## src/rtl/vga_timing_pkg.sv

```systemverilog
// 640x480@60 timing constants, capture FSM states and the RGB332 pixel type,
// shared by the VGA generator and the capture side.
package vga_timing_pkg;

   localparam int VGA_H_SYNC      = 96;
   localparam int VGA_H_BACK      = 48;
   localparam int VGA_H_ACTIVE    = 640;
   localparam int VGA_H_FRONT     = 16;
   localparam int VGA_H_TOTAL     = VGA_H_SYNC + VGA_H_BACK + VGA_H_ACTIVE + VGA_H_FRONT;
   localparam int VGA_H_ACT_START = VGA_H_SYNC + VGA_H_BACK;

   localparam int VGA_V_SYNC      = 2;
   localparam int VGA_V_BACK      = 33;
   localparam int VGA_V_ACTIVE    = 480;
   localparam int VGA_V_FRONT     = 10;
   localparam int VGA_V_TOTAL     = VGA_V_SYNC + VGA_V_BACK + VGA_V_ACTIVE + VGA_V_FRONT;
   localparam int VGA_V_ACT_START = VGA_V_SYNC + VGA_V_BACK;

   localparam int VGA_LOCK_FRAMES = 2;
   localparam int CNT_W           = 12;

   typedef enum logic [1:0] {
      SEARCH = 2'd0,
      VERIFY = 2'd1,
      LOCKED = 2'd2
   } cap_state_e;

   typedef struct packed {
      logic [2:0] r;
      logic [2:0] g;
      logic [1:0] b;
   } rgb332_t;

endpackage

```

## src/rtl/vga_capture_sync_edge.sv

```systemverilog
// Two-flop sync register with falling-edge detect; both stages reset to the
// inactive (high) level so leaving reset never produces a false edge.
module sync_edge (
   input  logic clk,
   input  logic rst,
   input  logic pin_i,
   output logic fall_o
);

   logic s1_q, s1_d;
   logic s2_q, s2_d;

   always_comb begin
      s1_d = pin_i;
      s2_d = s1_q;
   end

   always_ff @(posedge clk) begin
      if (rst) begin
         s1_q <= 1'b1;
         s2_q <= 1'b1;
      end else begin
         s1_q <= s1_d;
         s2_q <= s2_d;
      end
   end

   assign fall_o = !s1_q && s2_q;

endmodule

```

## src/rtl/vga_capture.sv

```systemverilog
// VGA receive side: recovers line/frame timing from hsync/vsync, locks onto
// the expected raster and emits a per-pixel (x, y, data) write stream.
//
//   state  | meaning
//   SEARCH | no frame boundary seen since reset
//   VERIFY | boundaries seen, counting consecutive good frames
//   LOCKED | timing matches; pixels are emitted
module vga_capture
   import vga_timing_pkg::*;
#(
   parameter int H_TOTAL     = VGA_H_TOTAL,
   parameter int V_TOTAL     = VGA_V_TOTAL,
   parameter int H_ACT_START = VGA_H_ACT_START,
   parameter int H_ACTIVE    = VGA_H_ACTIVE,
   parameter int V_ACT_START = VGA_V_ACT_START,
   parameter int V_ACTIVE    = VGA_V_ACTIVE,
   parameter int LOCK_FRAMES = VGA_LOCK_FRAMES
) (
   input  logic        clk,
   input  logic        rst,
   input  logic        hsync,
   input  logic        vsync,
   input  logic [2:0]  vga_r,
   input  logic [2:0]  vga_g,
   input  logic [1:0]  vga_b,
   output logic        pix_valid,
   output logic [9:0]  pix_x,
   output logic [8:0]  pix_y,
   output logic [7:0]  pix_data,
   output logic        frame_start,
   output logic        locked,
   output logic        timing_err,
   output logic [11:0] line_len,
   output logic [11:0] frame_lines
);

   localparam int GC_W = $clog2(LOCK_FRAMES + 1);
   localparam logic [CNT_W-1:0] CNT_MAX = '1;
   localparam logic [CNT_W-1:0] H_LEN   = 12'(H_TOTAL);
   localparam logic [CNT_W-1:0] V_LEN   = 12'(V_TOTAL);
   localparam logic [CNT_W-1:0] H_LO    = 12'(H_ACT_START);
   localparam logic [CNT_W-1:0] H_HI    = 12'(H_ACT_START + H_ACTIVE);
   localparam logic [CNT_W-1:0] V_LO    = 12'(V_ACT_START);
   localparam logic [CNT_W-1:0] V_HI    = 12'(V_ACT_START + V_ACTIVE);

   logic hfall, vfall;

   sync_edge u_hsync (.clk(clk), .rst(rst), .pin_i(hsync), .fall_o(hfall));
   sync_edge u_vsync (.clk(clk), .rst(rst), .pin_i(vsync), .fall_o(vfall));

   rgb332_t          rgb_s1_q, rgb_s1_d;
   logic [CNT_W-1:0] h_q, h_d, v_q, v_d;
   logic [CNT_W-1:0] line_len_q, line_len_d, frame_lines_q, frame_lines_d;
   logic             v_pend_q, v_pend_d, line_bad_q, line_bad_d;
   logic             seen_hfall_q, seen_hfall_d;
   cap_state_e       state_q, state_d;
   logic [GC_W-1:0]  good_cnt_q, good_cnt_d;
   logic             pix_valid_q, pix_valid_d;
   logic [9:0]       pix_x_q, pix_x_d;
   logic [8:0]       pix_y_q, pix_y_d;
   logic [7:0]       pix_data_q, pix_data_d;
   logic             frame_start_q, frame_start_d;
   logic             locked_q, locked_d;
   logic             timing_err_q, timing_err_d;

   logic             h_sat, boundary, line_bad_now, frame_good;
   logic [CNT_W-1:0] h_inc, v_inc;

   always_comb begin
      rgb_s1_d = '{r: vga_r, g: vga_g, b: vga_b};

      // h_d/v_d index the sample currently held in s1
      h_sat = (h_q == CNT_MAX);
      h_inc = h_sat ? h_q : h_q + 12'd1;
      v_inc = (v_q == CNT_MAX) ? v_q : v_q + 12'd1;
      h_d   = hfall ? '0 : h_inc;

      boundary = hfall && (v_pend_q || vfall);
      v_d      = v_q;
      if (hfall) begin
         v_d = boundary ? '0 : v_inc;
      end
      v_pend_d     = boundary ? 1'b0 : (v_pend_q || vfall);
      seen_hfall_d = seen_hfall_q || hfall;

      line_bad_now = line_bad_q
                     || (!hfall && h_sat)
                     || (hfall && seen_hfall_q && (h_inc != H_LEN));
      line_bad_d   = boundary ? 1'b0 : line_bad_now;

      line_len_d    = (hfall && seen_hfall_q) ? h_inc : line_len_q;
      frame_lines_d = boundary ? v_inc : frame_lines_q;
      frame_good    = (v_inc == V_LEN) && !line_bad_now && (state_q != SEARCH);

      state_d      = state_q;
      good_cnt_d   = good_cnt_q;
      timing_err_d = 1'b0;
      case (state_q)
         SEARCH: begin
            if (boundary) begin
               state_d    = VERIFY;
               good_cnt_d = '0;
            end
         end
         VERIFY: begin
            if (boundary) begin
               if (frame_good) begin
                  good_cnt_d = good_cnt_q + 1'b1;
                  if (good_cnt_q == GC_W'(LOCK_FRAMES - 1)) begin
                     state_d = LOCKED;
                  end
               end else begin
                  good_cnt_d   = '0;
                  timing_err_d = 1'b1;
               end
            end
         end
         LOCKED: begin
            // a bad line drops lock at once; a boundary in the same cycle is one bad frame
            if (boundary ? !frame_good : line_bad_now) begin
               state_d      = VERIFY;
               good_cnt_d   = '0;
               timing_err_d = 1'b1;
            end
         end
         default: begin
            state_d    = SEARCH;
            good_cnt_d = '0;
         end
      endcase

      frame_start_d = boundary;
      locked_d      = (state_d == LOCKED);

      pix_valid_d = locked_q && (h_d >= H_LO) && (h_d < H_HI)
                    && (v_d >= V_LO) && (v_d < V_HI);
      pix_x_d     = pix_valid_d ? 10'(h_d - H_LO) : pix_x_q;
      pix_y_d     = pix_valid_d ? 9'(v_d - V_LO) : pix_y_q;
      pix_data_d  = pix_valid_d ? rgb_s1_q : pix_data_q;
   end

   always_ff @(posedge clk) begin
      if (rst) begin
         rgb_s1_q      <= '0;
         h_q           <= '0;
         v_q           <= '0;
         line_len_q    <= '0;
         frame_lines_q <= '0;
         v_pend_q      <= 1'b0;
         line_bad_q    <= 1'b0;
         seen_hfall_q  <= 1'b0;
         state_q       <= SEARCH;
         good_cnt_q    <= '0;
         pix_valid_q   <= 1'b0;
         pix_x_q       <= '0;
         pix_y_q       <= '0;
         pix_data_q    <= '0;
         frame_start_q <= 1'b0;
         locked_q      <= 1'b0;
         timing_err_q  <= 1'b0;
      end else begin
         rgb_s1_q      <= rgb_s1_d;
         h_q           <= h_d;
         v_q           <= v_d;
         line_len_q    <= line_len_d;
         frame_lines_q <= frame_lines_d;
         v_pend_q      <= v_pend_d;
         line_bad_q    <= line_bad_d;
         seen_hfall_q  <= seen_hfall_d;
         state_q       <= state_d;
         good_cnt_q    <= good_cnt_d;
         pix_valid_q   <= pix_valid_d;
         pix_x_q       <= pix_x_d;
         pix_y_q       <= pix_y_d;
         pix_data_q    <= pix_data_d;
         frame_start_q <= frame_start_d;
         locked_q      <= locked_d;
         timing_err_q  <= timing_err_d;
      end
   end

   assign pix_valid   = pix_valid_q;
   assign pix_x       = pix_x_q;
   assign pix_y       = pix_y_q;
   assign pix_data    = pix_data_q;
   assign frame_start = frame_start_q;
   assign locked      = locked_q;
   assign timing_err  = timing_err_q;
   assign line_len    = line_len_q;
   assign frame_lines = frame_lines_q;

endmodule

```

## config.mk

```make
export PLATFORM = asap7
export DESIGN_NAME = vga_capture
export DESIGN_NICKNAME = d
export VERILOG_FILES = /design/src/rtl/vga_timing_pkg.sv /design/src/rtl/vga_capture_sync_edge.sv /design/src/rtl/vga_capture.sv
export SDC_FILE = /design/constraint.sdc
export NUM_CORES = 1
export LEC_CHECK = 0
export BUFFER_PORTS_ARGS = -buffer_cell BUFx4_ASAP7_75t_R
export CORE_MARGIN = 1
export CORE_UTILIZATION = 50
export CORNER = BC
export CTS_CLUSTER_SIZE = 28
export DETAILED_ROUTE_END_ITERATION = 7
export PLACE_DENSITY = 0.78
export SLEW_MARGIN = 15
export SYNTH_ARGS = -nofsm -noshare
export SYNTH_HDL_FRONTEND = slang
export SYNTH_HIERARCHICAL = 1
export SYNTH_MINIMUM_KEEP_SIZE = 0
export SYNTH_SLANG_ARGS = --single-unit
```

## constraint.sdc

```tcl
# times in ps, capacitances in fF
create_clock -name clk -period 1000 [get_ports clk]
set_clock_uncertainty 5 [all_clocks]
set_input_delay 0 -clock clk [delete_from_list [all_inputs] [get_ports clk]]
set_output_delay 0 -clock clk [all_outputs]
set_load 1 [all_outputs]
```

Word-level counts from Yosys, hierarchy flattened
Index checks and enable logic that the tools add are counted.
Cells by class
  add/sub/neg operators: 5
  multiply operators: 0
  divide/modulo/power cells: 0
  order comparisons: 4
  eq/ne operators: 11
  shifts and indexed selects: 0
  muxes and demuxes: 21
  bitwise operators: 0
  reductions and logical operators: 25
Operators with widths (number)
  $mux W12: 5
  $add A12 B1 Y12 const B: 2
  $eq A12 B12 Y1 const B: 2
  $lt A12 B10 Y1 const B: 2
  $mux W2: 9
  $eq A12 B10 Y1 const B: 1
  $ge A12 B6 Y1 const B: 1
  $ge A12 B8 Y1 const B: 1
  $logic_and A1 B1 Y1: 12
  $ne A12 B10 Y1 const B: 1
  $pmux W2 S3: 2
  $sub A10 B8 Y10 const B: 1
  $sub A9 B6 Y9 const B: 1
  $ne A2 B2 Y1 const B: 3
  $logic_not A1 Y1: 5
  $eq A2 B1 Y1 const B: 2
  $eq A2 B2 Y1 const B: 2
  $logic_or A1 B1 Y1: 4
  $mux W1: 4
  $reduce_and A3 Y1: 1
  $add A2 B1 Y2 const B: 1
  $logic_not A2 Y1: 1
  $pmux W1 S2: 1
  $reduce_bool A2 Y1: 1
  $reduce_or A2 Y1: 1
Storage, ports and cells
  bits in registers: 98
  bits in latches: 0
  memory bits (writable): 0
  ROM bits: 0
  bits of input ports: 12
  output and inout port bits: 55
  logic and storage cells: 89
  memories: 0

Longest topological paths before layout
Gate-level depths: netlist (run 1).
  depth after elaboration: 14
  depth in mapped cells: 12
  mapped depth without buffers: 10

Modules after synthesis
The synthesis (run 1) kept the hierarchy.
By module, submodules not included
  vga_capture: times used 1, cells an instance 557, area an instance 70.538 sq um, seq. area each 27.119 sq um
  sync_edge: times used 2, cells an instance 7, area an instance 1.152 sq um, seq. area each 0.583 sq um

Worst setup path before layout (run 1)
No wires, ideal clock.
  path kind: flip-flop to flip-flop
  from: reg u_hsync.s1_q
  to: reg pix_x_q[2], in the netlist pix_x[2]
  library setup time: 10.1 ps
  data arrival time: 317.1 ps
  data required time: 984.9 ps
  setup slack: 667.8 ps
  stages on the path, launching flop included: 12
  path buffers: 2
  period minus slack after synthesis: 332.2 ps
  path through: DFFHQNx1 AND2x4 INVx1 OR3x1 BUFx2 OA21x2 OR2x2 AND5x1 AOI211x1 BUFx6f OR5x1 OA211x2
Between the ends
  longest elaborated chain between the ends: 8
  elaborated cells on any way between the ends: 15
  classes of those cells: add/sub (1); order compare (4); mux (3); reduce/logical (7)
RTL lines
  from (decl): line vga_capture_sync_edge.sv:10  | logic s1_q, s1_d;
  from (signal assigned): line vga_capture_sync_edge.sv:20  | s1_q <= 1'b1;
  from (signal assigned): line vga_capture_sync_edge.sv:23  | s1_q <= s1_d;
  $logic_not A1 Y1 (*): line vga_capture_sync_edge.sv:28  | assign fall_o = !s1_q && s2_q;
  $logic_and A1 B1 Y1 (*): line vga_capture_sync_edge.sv:28
  net hfall: line vga_capture.sv:46  | logic hfall, vfall;
  $logic_and A1 B1 Y1 or $mux W12 (tied branches): line vga_capture.sv:78, vga_capture.sv:76
  $mux W12 or $ge A12 B8 Y1 (tied branches): line vga_capture.sv:81, vga_capture.sv:135
  $mux W12 or $logic_and A1 B1 Y1 (tied branches): line vga_capture.sv:80, vga_capture.sv:135
  $ge A12 B6 Y1 or $logic_and A1 B1 Y1 (tied branches): line vga_capture.sv:136, vga_capture.sv:135
  $logic_and A1 B1 Y1 (2 in series): line vga_capture.sv:136  | && (v_d >= V_LO) && (v_d < V_HI);
  to (signal assigned): line vga_capture.sv:173  | pix_x_q <= pix_x_d;
  to (decl): line vga_capture.sv:59  | logic [9:0] pix_x_q, pix_x_d;
Mark *: on every way through the listed nets, which the timed path passes. The rest lies on a longest branch.
A chain may end at the register's enable or synchronous reset.

Worst setup path after layout (run 1)
  from: reg u_hsync.s1_q
  to: reg pix_y_q[6], in the netlist pix_y[6]
Between the ends
  longest elaborated chain between the ends: 8
  elaborated cells on any way between the ends: 15
  classes of those cells: add/sub (1); order compare (4); mux (3); reduce/logical (7)
RTL lines
  $logic_not A1 Y1 (*): line vga_capture_sync_edge.sv:28
  $logic_and A1 B1 Y1 (*): line vga_capture_sync_edge.sv:28
  net hfall: line vga_capture.sv:46
  $logic_and A1 B1 Y1 or $mux W12 (tied branches): line vga_capture.sv:78, vga_capture.sv:76
  $mux W12 or $ge A12 B8 Y1 (tied branches): line vga_capture.sv:81, vga_capture.sv:135
  $mux W12 or $logic_and A1 B1 Y1 (tied branches): line vga_capture.sv:80, vga_capture.sv:135
  $ge A12 B6 Y1 or $logic_and A1 B1 Y1 (tied branches): line vga_capture.sv:136, vga_capture.sv:135
  $logic_and A1 B1 Y1 (2 in series): line vga_capture.sv:136
  to (signal assigned): line vga_capture.sv:174  | pix_y_q <= pix_y_d;
  to (decl): line vga_capture.sv:60  | logic [8:0] pix_y_q, pix_y_d;
Marked as above.

==> impl_metrics.json, run 1 <==
{
  "tightest_slew_ps": 264,
  "io_pins": 67,
  "first_iter_violations": 103,
  "swShare": 0.242,
  "critical_path_peak_fanout": 39,
  "synth_nets": 583,
  "cp.arrival_ps": 542,
  "outcome": "finished clean",
  "ys_top_cells_by_area": "DFFHQNx1 39%, OA211x2 7.0%, INVx1 5.3%",
  "wl_um": 1370,
  "numCtsBuffers": 9,
  "fin_crit_sh": 0.505,
  "synth_top_area_cell": "DFFHQNx1",
  "diodes": 0,
  "synth.distinct_cells": 42,
  "synth_area_per_cell_um2": 0.128,
  "coreArea_um2": 143,
  "setup_tns_ps": 0,
  "num_vias": 5098,
  "drive_gt1_frac": 0.435,
  "stdcell_count": 746,
  "grt_overflow_total": 0,
  "htree_levels": 3,
  "synth_flop_cell": "DFFHQNx1",
  "critPathKind": "register to register",
  "yosysWarningCount": 34,
  "yosysSeqAreaShare": 0.388,
  "async_flop_share": 0,
  "cts_hold_buffers": 43,
  "ys_ff_latch": 97,
  "maxSlewViolCount": 0,
  "p_leak_uw": 0.0574,
  "ctsRootBufferMaster": "BUFx4",
  "area_growth_pct": 16.1,
  "slew_headroom": 0.176,
  "rows": 44,
  "via_per_inst": 6.83,
  "place.gp.congestion": 0.542,
  "power.density_nw_per_um2": 3340,
  "crit_required_ps": 1037,
  "post_drt_wl_per_cell_um": 1.84,
  "grt_pass1_vias": 4808,
  "reg2reg_to": "pix_y[6]",
  "start_util": 0.509,
  "holdPathStages": 5,
  "grt_pass1_wl_um": 2220,
  "r2r_cells": 9,
  "maxCapViolCount": 0,
  "ir_drop_mv": 0.995,
  "synth_top_area_frac": 0.388,
  "cts_setup_buffers": 0,
  "worst_slack_ps": 495,
  "fill_cells": 675,
  "pre_cts_ws_ps": 502,
  "rsz0062_at_grt": "false",
  "cts_max_path_buffers": 2,
  "die_area_um2": 198,
  "ctsResizeCount": 0,
  "track_usage": 0.0869,
  "grt_max_degree": 60,
  "dp_cells": 687,
  "p_comb_frac": 0.086,
  "hp-class": "primary input to register",
  "fin_nets": 665,
  "place_area_um2": 78.7,
  "synthMostInstantiatedCell": "DFFHQNx1",
  "syn_inst": 571,
  "timing.rr.start": "u_hsync/s1_q",
  "p_clk_frac": 0.383,
  "post-route-min-period_ps": 505,
  "setup_viol": 0,
  "cts_tree": "built",
  "dp_hpwl_um": 979,
  "worstHoldEndpoint": "pix_y[2]",
  "io_buffers": 66,
  "fmax_mhz": 1980,
  "clkTransAtPathRegs_ps": 23,
  "drc": 0,
  "power.net_switching_uw": 68.4,
  "start_kind": "register",
  "p_seq_frac": 0.532,
  "ant_nets": 0,
  "die_w_um": 14.1,
  "hp-start": "rst",
  "synth.top_cells.by_count": "97 x DFFHQNx1, 89 x INVx1, 44 x OA211x2",
  "syn_area_um2": 72.8,
  "endpoint_kind": "register",
  "dr.pass1.iters": 4,
  "clk_latency_ps": 51,
  "cts.sinks": 97,
  "p_int_uw": 214,
  "regToRegSetupSlack_ps": 495,
  "finalHoldViolations": 0,
  "die_h_um": 14.1,
  "design_area_um2": 84.6
}
-- state kept, by name, indices dropped and copies added (netlist names), 2 cells and up --
signal       cells
frame_lines     12
h_q             12
line_len        12
v_q             12
pix_x           10
pix_y            9
pix_data         8
rgb_s1_q         8
good_cnt_q       2
state_q          2
-- critical path: stages (launching register included) --
cell and delay [ps]:
DFFHQNx1 48, AND2x4 33, INVx1 38, AO21x1 54, OA21x2 31, AOI22x1 14
AND5x1 32, AOI211x1 96, NOR2x2 85, OA211x2 35
-- layer usage --
metal	GRT usage	routed length, µm	vias up
M1	-	-	2079
M2	0.186	506	2683
M3	0.183	701	269
M4	0.0259	115	67
M5	0.0275	49	0
M6	0	0	0
M7	0	0	-
-- kinds of logic (layout without fill, tap and decap cells) --
| kind of cell | Yosys count | in the layout | synth area share |
|---|---|---|---|
| DFF | 97 | 97 | 0.388 |
| xor gates and xnor gates | 16 | 16 | 0.0352 |
| and+or+nand+nor | 184 | 184 | 0.248 |
| buffers and inverters | 129 | 216 | 0.102 |
| AOI/OAI and AO/OA | 145 | 145 | 0.226 |
-- how the worst max path moves through the flow --
stage                     slack [ps]          from           to  depth (start not counted)
final                            495  u_hsync/s1_q     pix_y[6]                          9
after global routing             476  u_hsync/s1_q     pix_y[6]                          9
after CTS                        503  u_hsync/s1_q  pix_data[1]                          9
after detailed placement         502  u_hsync/s1_q  pix_data[1]                          9
after global placement           511  u_hsync/s1_q  pix_data[1]                          9
after floorplan                  668  u_hsync/s1_q     pix_x[2]                         11
-- through the flow --
step / hold slack, ps / util / power (µW)
detailed placement: 14.7 / 0.550 / 177
finish: 1.51 / 0.591 / 283
global placement: 14.6 / 0.550 / 176
floorplan: -6.64 / - / 173
CTS: 0.159 / 0.591 / 283
global route: 0.563 / 0.591 / 288
-- cells in the final DEF (no fill, tap or decap), drive strengths merged --
master | synthesis | final
AOI211 | 3 | 3
INV | 91 | 93
AOI21 | 7 | 7
AND5 | 2 | 2
AO221 | 1 | 1
OA22 | 1 | 1
AND3 | 9 | 9
NOR3 | 6 | 6
AND2 | 36 | 36
NOR2 | 26 | 26
AO31 | 1 | 1
AO21 | 31 | 31
BUF | 38 | 121
XNOR2 | 11 | 11
OR4 | 14 | 14
OR5 | 10 | 10
NAND2 | 26 | 26
OR2 | 21 | 21
OAI22 | 2 | 2
OA21 | 26 | 26
OR3 | 29 | 29
OA31 | 2 | 2
CKINVDC | 0 | 2
AOI22 | 3 | 3
AND4 | 5 | 5
OAI21 | 16 | 16
XOR2 | 5 | 5
AO22 | 8 | 8
OA211 | 44 | 44
DFFHQN | 97 | 97
-- cell type report --
class	count	area (µm²)	area share
repair buffers	109	9.87	0.117
multi-input cells	345	37.1	0.439
clock buffers	12	1.87	0.0221
inverters	91	4.01	0.0474
flip-flops and latches	97	28.3	0.334
well taps	88	2.57	0.0303
clock inverters	4	0.860	0.0102
-- power groups by stage --
stage	Clock [µW]	Sequential [µW]	Combinational, µW
after floorplan	0	156	17.1
after global placement	0	156	20.3
after detailed placement	0	156	20.5
after CTS	109	150	24.2
after global routing	113	150	25.4
final	108	150	24.3
No activity file was read; power rests on OpenSTA's default activity.
==> run 2: changes to the inputs <==
--- a/config.mk
+++ b/config.mk
@@ -5,13 +5,14 @@
 export SDC_FILE = /design/constraint.sdc
 export NUM_CORES = 1
 export LEC_CHECK = 0
+export ABC_AREA = 1
 export BUFFER_PORTS_ARGS = -buffer_cell BUFx4_ASAP7_75t_R
 export CORE_MARGIN = 1
 export CORE_UTILIZATION = 50
 export CORNER = BC
 export CTS_CLUSTER_SIZE = 28
 export DETAILED_ROUTE_END_ITERATION = 7
-export PLACE_DENSITY = 0.78
+export PLACE_DENSITY = 0.77
 export SLEW_MARGIN = 15
 export SYNTH_ARGS = -nofsm -noshare
 export SYNTH_HDL_FRONTEND = slang
==> constraint.sdc (replaced) <==
# times in ps, capacitances in fF
create_clock -name clk -period 470 [get_ports clk]
set_clock_uncertainty 5 [all_clocks]
set_input_delay 0 -clock clk [delete_from_list [all_inputs] [get_ports clk]]
set_output_delay 0 -clock clk [all_outputs]
set_load 1 [all_outputs]
==> impl_metrics.json, run 2 <==
{
  "ys_ff_latch": 97,
  "synth_top_area_cell": "DFFHQNx1",
  "maxSlewViolCount": 0,
  "cts_setup_buffers": 0,
  "fmax_mhz": 2350,
  "fill_cells": 743,
  "die_area_um2": 208,
  "stdcell_count": 808,
  "yosysWarningCount": 34,
  "clk_latency_ps": 50,
  "drive_gt1_frac": 0.334,
  "design_area_um2": 90.9,
  "grt_pass1_vias": 4874,
  "place_area_um2": 84.3,
  "setup_tns_ps": 0,
  "layout_common_cells": "123 x INVx1, 97 x DFFHQNx1, 75 x BUFx4",
  "io_buffers": 66,
  "syn_inst": 616,
  "diodes": 0,
  "hp-class": "primary input to register",
  "track_usage": 0.0820,
  "mostFrequentLayoutCell": "INVx1",
  "synth.distinct_cells": 32,
  "place.gp.congestion": 0.537,
  "ir_drop_mv": 2.98,
  "crit_required_ps": 504,
  "grt_pass1_wl_um": 2230,
  "start_util": 0.513,
  "synth_nets": 628,
  "cts_max_path_buffers": 2,
  "dr.pass1.iters": 4,
  "start_kind": "register",
  "cp.arrival_ps": 459,
  "io_pins": 67,
  "rsz0062_at_grt": "false",
  "tightest_slew_ps": 146,
  "clkTransAtPathRegs_ps": 22,
  "coreArea_um2": 150,
  "p_leak_uw": 0.0609,
  "drc": 0,
  "outcome": "finished clean",
  "cts_tree": "built",
  "dp_hpwl_um": 984,
  "endpoint_kind": "register",
  "grt_overflow_total": 0,
  "ys_top_cells_by_area": "DFFHQNx1 37%, AOI21x1 7.1%, INVx1 7.0%",
  "fin_crit_sh": 0.904,
  "power.density_nw_per_um2": 7670,
  "synthMostInstantiatedCell": "INVx1",
  "yosysSeqAreaShare": 0.367,
  "num_vias": 4977,
  "rows": 45,
  "setup_viol": 0,
  "critPathKind": "register to register",
  "async_flop_share": 0,
  "wl_um": 1330,
  "die_h_um": 14.4,
  "synth_flop_cell": "DFFHQNx1",
  "htree_levels": 3,
  "ant_nets": 0,
  "first_iter_violations": 79,
  "cts.sinks": 97,
  "via_per_inst": 6.16,
  "maxCapViolCount": 0,
  "dp_cells": 750,
  "critical_path_peak_fanout": 35,
  "post-route-min-period_ps": 425,
  "slew_headroom": 0.544,
  "synth_top_area_frac": 0.367,
  "die_w_um": 14.4,
  "numCtsBuffers": 9,
  "fin_nets": 725,
  "area_growth_pct": 18.0,
  "synth_area_per_cell_um2": 0.125,
  "syn_area_um2": 77.1,
  "regToRegSetupSlack_ps": 45,
  "finalHoldViolations": 0,
  "ctsRootBufferMaster": "BUFx4",
  "post_drt_wl_per_cell_um": 1.65,
  "grt_max_degree": 36,
  "synth.top_cells.by_count": "123 x INVx1, 97 x DFFHQNx1, 59 x NOR2x1"
}
[run 2: cell families after synthesis]
group	Yosys count	share of synthesized area
AOI/OAI and AO/OA	129	0.191
and+or+nand+nor	219	0.299
buffers and inverters	153	0.106
xor gates and xnor gates	18	0.0375
DFF	97	0.367
[run 2: worst max-delay path, cell delays in order, from the launching register on]
cell	delay, ps
DFFHQNx1	48
INVx2	11
NOR2x2	30
INVx1	59
NAND2x1	16
OAI21x1	16
AOI21x1	20
NAND3x2	25
NOR2x1	14
AOI21x1	14
INVx3	28
NAND2x2	73
NAND2x2	22
OAI21x1	14
[run 2: power by group]
group          switching [µW]  leakage, µW  internal (µW)
registers                3.31       0.0158            314
logic                    27.8       0.0417           24.0
clock network             112      0.00342            215
[run 2: path summary, 6_finish.rpt]
path	endpoint	startpoint	cells after the start
max	pix_x[0]	u_hsync/s1_q	13
min	v_pend_q	rst	4
max reg2reg	pix_x[0]	u_hsync/s1_q	13
min reg2reg	pix_x[1]	pix_x[1]	1
[run 2: area by class of cell]
cell class,count,area (µm²),area share
multi-input cells,366,40.7,0.447
flip-flops and latches,97,28.3,0.311
repair buffers,111,10.1,0.111
inverters,128,5.72,0.0629
clock buffers,16,3.57,0.0393
well taps,90,2.62,0.0289
[run 2: stage by stage]
step	utilization	hold WS [ps]	total power [µW]	worst slack [ps]
finish	0.605	4.88	697	44.9
global route	0.605	5.16	710	29.6
CTS	0.605	4.16	698	51.1
detailed placement	0.561	14.6	375	55.8
global placement	0.561	14.5	374	63.9
floorplan	-	-5.40	366	147
[run 2: timing repair]
item,4_1_cts,5_1_grt
endpoints found under the hold margin,36,0
hold buffers,42,0
setup endpoints to repair,0,0
gates resized for setup,0,0
[run 2: metal layers]
| metal | vias up | routed length [µm] | global-route usage |
|---|---|---|---|
| M1 | 2093 | - | - |
| M2 | 2613 | 527 | 0.175 |
| M3 | 218 | 661 | 0.166 |
| M4 | 53 | 101 | 0.0303 |
| M5 | 0 | 41 | 0.0280 |
| M6 | 0 | 0 | 0 |
| M7 | - | 0 | 0 |
==> run 3: changes to the inputs <==
--- a/config.mk
+++ b/config.mk
@@ -7,12 +7,13 @@
 export LEC_CHECK = 0
 export ABC_AREA = 1
 export BUFFER_PORTS_ARGS = -buffer_cell BUFx4_ASAP7_75t_R
+export CAP_MARGIN = 20
 export CORE_MARGIN = 1
-export CORE_UTILIZATION = 50
+export CORE_UTILIZATION = 55
 export CORNER = BC
 export CTS_CLUSTER_SIZE = 28
 export DETAILED_ROUTE_END_ITERATION = 7
-export PLACE_DENSITY = 0.77
+export PLACE_DENSITY = 0.83
 export SLEW_MARGIN = 15
 export SYNTH_ARGS = -nofsm -noshare
 export SYNTH_HDL_FRONTEND = slang
==> impl_metrics.json, run 3 (same netlist as run 2, synthesis figures left out) <==
{
  "outcome": "finished clean",
  "timing.rr.start": "v_q[0]",
  "setup_viol": 0,
  "fill_cells": 692,
  "stdcell_count": 805,
  "p_leak_uw": 0.0598,
  "cts.sinks": 97,
  "r2r_cells": 13,
  "place.gp.congestion": 0.552,
  "ir_drop_mv": 2.96,
  "ant_nets": 0,
  "num_vias": 5028,
  "hp-class": "primary input to register",
  "critical_path_peak_fanout": 35,
  "dp_cells": 747,
  "cts_hold_buffers": 42,
  "multi_input_area_um2": 40.7,
  "reg2reg_to": "pix_x[0]",
  "grt_max_degree": 36,
  "pre_cts_ws_ps": 81.3,
  "start_kind": "register",
  "numCtsBuffers": 9,
  "drc": 0,
  "critPathKind": "register to register",
  "clk_latency_ps": 49,
  "die_h_um": 13.8,
  "route.m3.wl_um": 672,
  "start_util": 0.564,
  "rows": 43,
  "ctsResizeCount": 0,
  "hp-start": "rst",
  "rsz0062_at_grt": "false",
  "maxCapViolCount": 0,
  "regToRegSetupSlack_ps": 75,
  "clkTransAtPathRegs_ps": 22,
  "design_area_um2": 89.8,
  "ctsRootBufferMaster": "BUFx4",
  "drive_gt1_frac": 0.335,
  "cts_max_path_buffers": 2,
  "tightest_slew_ps": 140,
  "cts_tree": "built",
  "first_iter_violations": 110,
  "die_area_um2": 191,
  "holdPathStages": 5,
  "via_per_inst": 6.25,
  "layout_common_cells": "123 x INVx1, 97 x DFFHQNx1, 75 x BUFx4",
  "cts_setup_buffers": 0,
  "place_area_um2": 84.3,
  "maxSlewViolCount": 0,
  "io_pins": 67,
  "worstHoldEndpoint": "good_cnt_q[1]",
  "wl_um": 1330,
  "grt_overflow_total": 0,
  "fin_nets": 726,
  "worst_slack_ps": 75.1,
  "fmax_mhz": 2530,
  "slew_headroom": 0.562,
  "grt_pass1_wl_um": 2230,
  "dr.pass1.iters": 3,
  "diodes": 0,
  "wl_m4_um": 112,
  "grt_pass1_vias": 4887,
  "dp_hpwl_um": 996,
  "endpoint_kind": "register",
  "setup_tns_ps": 0,
  "area_growth_pct": 16.6,
  "post-route-min-period_ps": 395,
  "htree_levels": 3,
  "die_w_um": 13.8,
  "m2_length_um": 502,
  "power.density_nw_per_um2": 6860,
  "io_buffers": 66,
  "p_total_uw": 617,
  "fin_crit_sh": 0.840,
  "post_drt_wl_per_cell_um": 1.65,
  "seq_area_um2": 28.3,
  "finalHoldViolations": 0,
  "cp.arrival_ps": 428,
  "crit_required_ps": 503,
  "mostFrequentLayoutCell": "INVx1",
  "track_usage": 0.0890,
  "coreArea_um2": 137
}
[run 3: cell types whose count changed in the layout (fill, tap and decap cells not counted)]
cell	previous run	this run
BUFx3	3	4
INVx3	3	5
INVx6	0	1
BUFx24	5	2
[run 3: worst max path at each step]
stage	startpoint	end	slack, ps	depth (start not counted)
3_3_place_gp	u_vsync/s1_q	pix_x[2]	88	15
6_report	v_q[0]	pix_x[0]	75	13
3_5_place_dp	v_q[0]	pix_x[2]	81	13
5_1_grt	v_q[0]	pix_x[0]	58	13
4_1_cts	v_q[0]	pix_x[0]	78	13
2_1_floorplan	u_vsync/s1_q	pix_y[5]	147	16
[run 3: power by group]
group,total (µW),switching [µW],internal [µW]
Sequential,318,3.34,314
Clock,247,112,135
Combinational,52.0,27.9,24.1
Total,617,143,474
[run 3: cell type report]
type | instances | share of cell area
sequential | 97 | 0.315
clock buffer | 13 | 0.0252
multi-input combinational | 366 | 0.453
tap | 86 | 0.0279
timing repair buffer | 112 | 0.113
inverter | 128 | 0.0636
clock inverter | 3 | 0.00292
[run 3: worst max-delay path, stage by stage, from the launching register on]
cell	delay, ps
DFFHQNx1	53
NOR2x2	19
NAND2x2	14
NOR2x2	26
NAND2x2	20
NAND2x1	21
AOI22x1	18
NAND3x2	31
NOR2x1	13
AOI21x1	14
INVx3	27
NAND2x2	73
NAND2x2	23
OAI21x1	13
[run 3: layer usage]
metal,global-route usage,share of wire,up-vias
M1,-,-,2095
M2,0.189,0.38,2680
M3,0.186,0.51,207
M4,0.0268,0.084,46
M5,0.0308,0.029,0
M6,0,0,0
M7,0,0,-
[run 3: per-stage QoR]
stage / utilization / hold slack [ps]
after floorplan: - / -5.40
after global placement: 0.616 / 14.0
after detailed placement: 0.616 / 14.4
after CTS: 0.657 / 3.09
after global routing: 0.657 / 4.92
final: 0.657 / 4.33
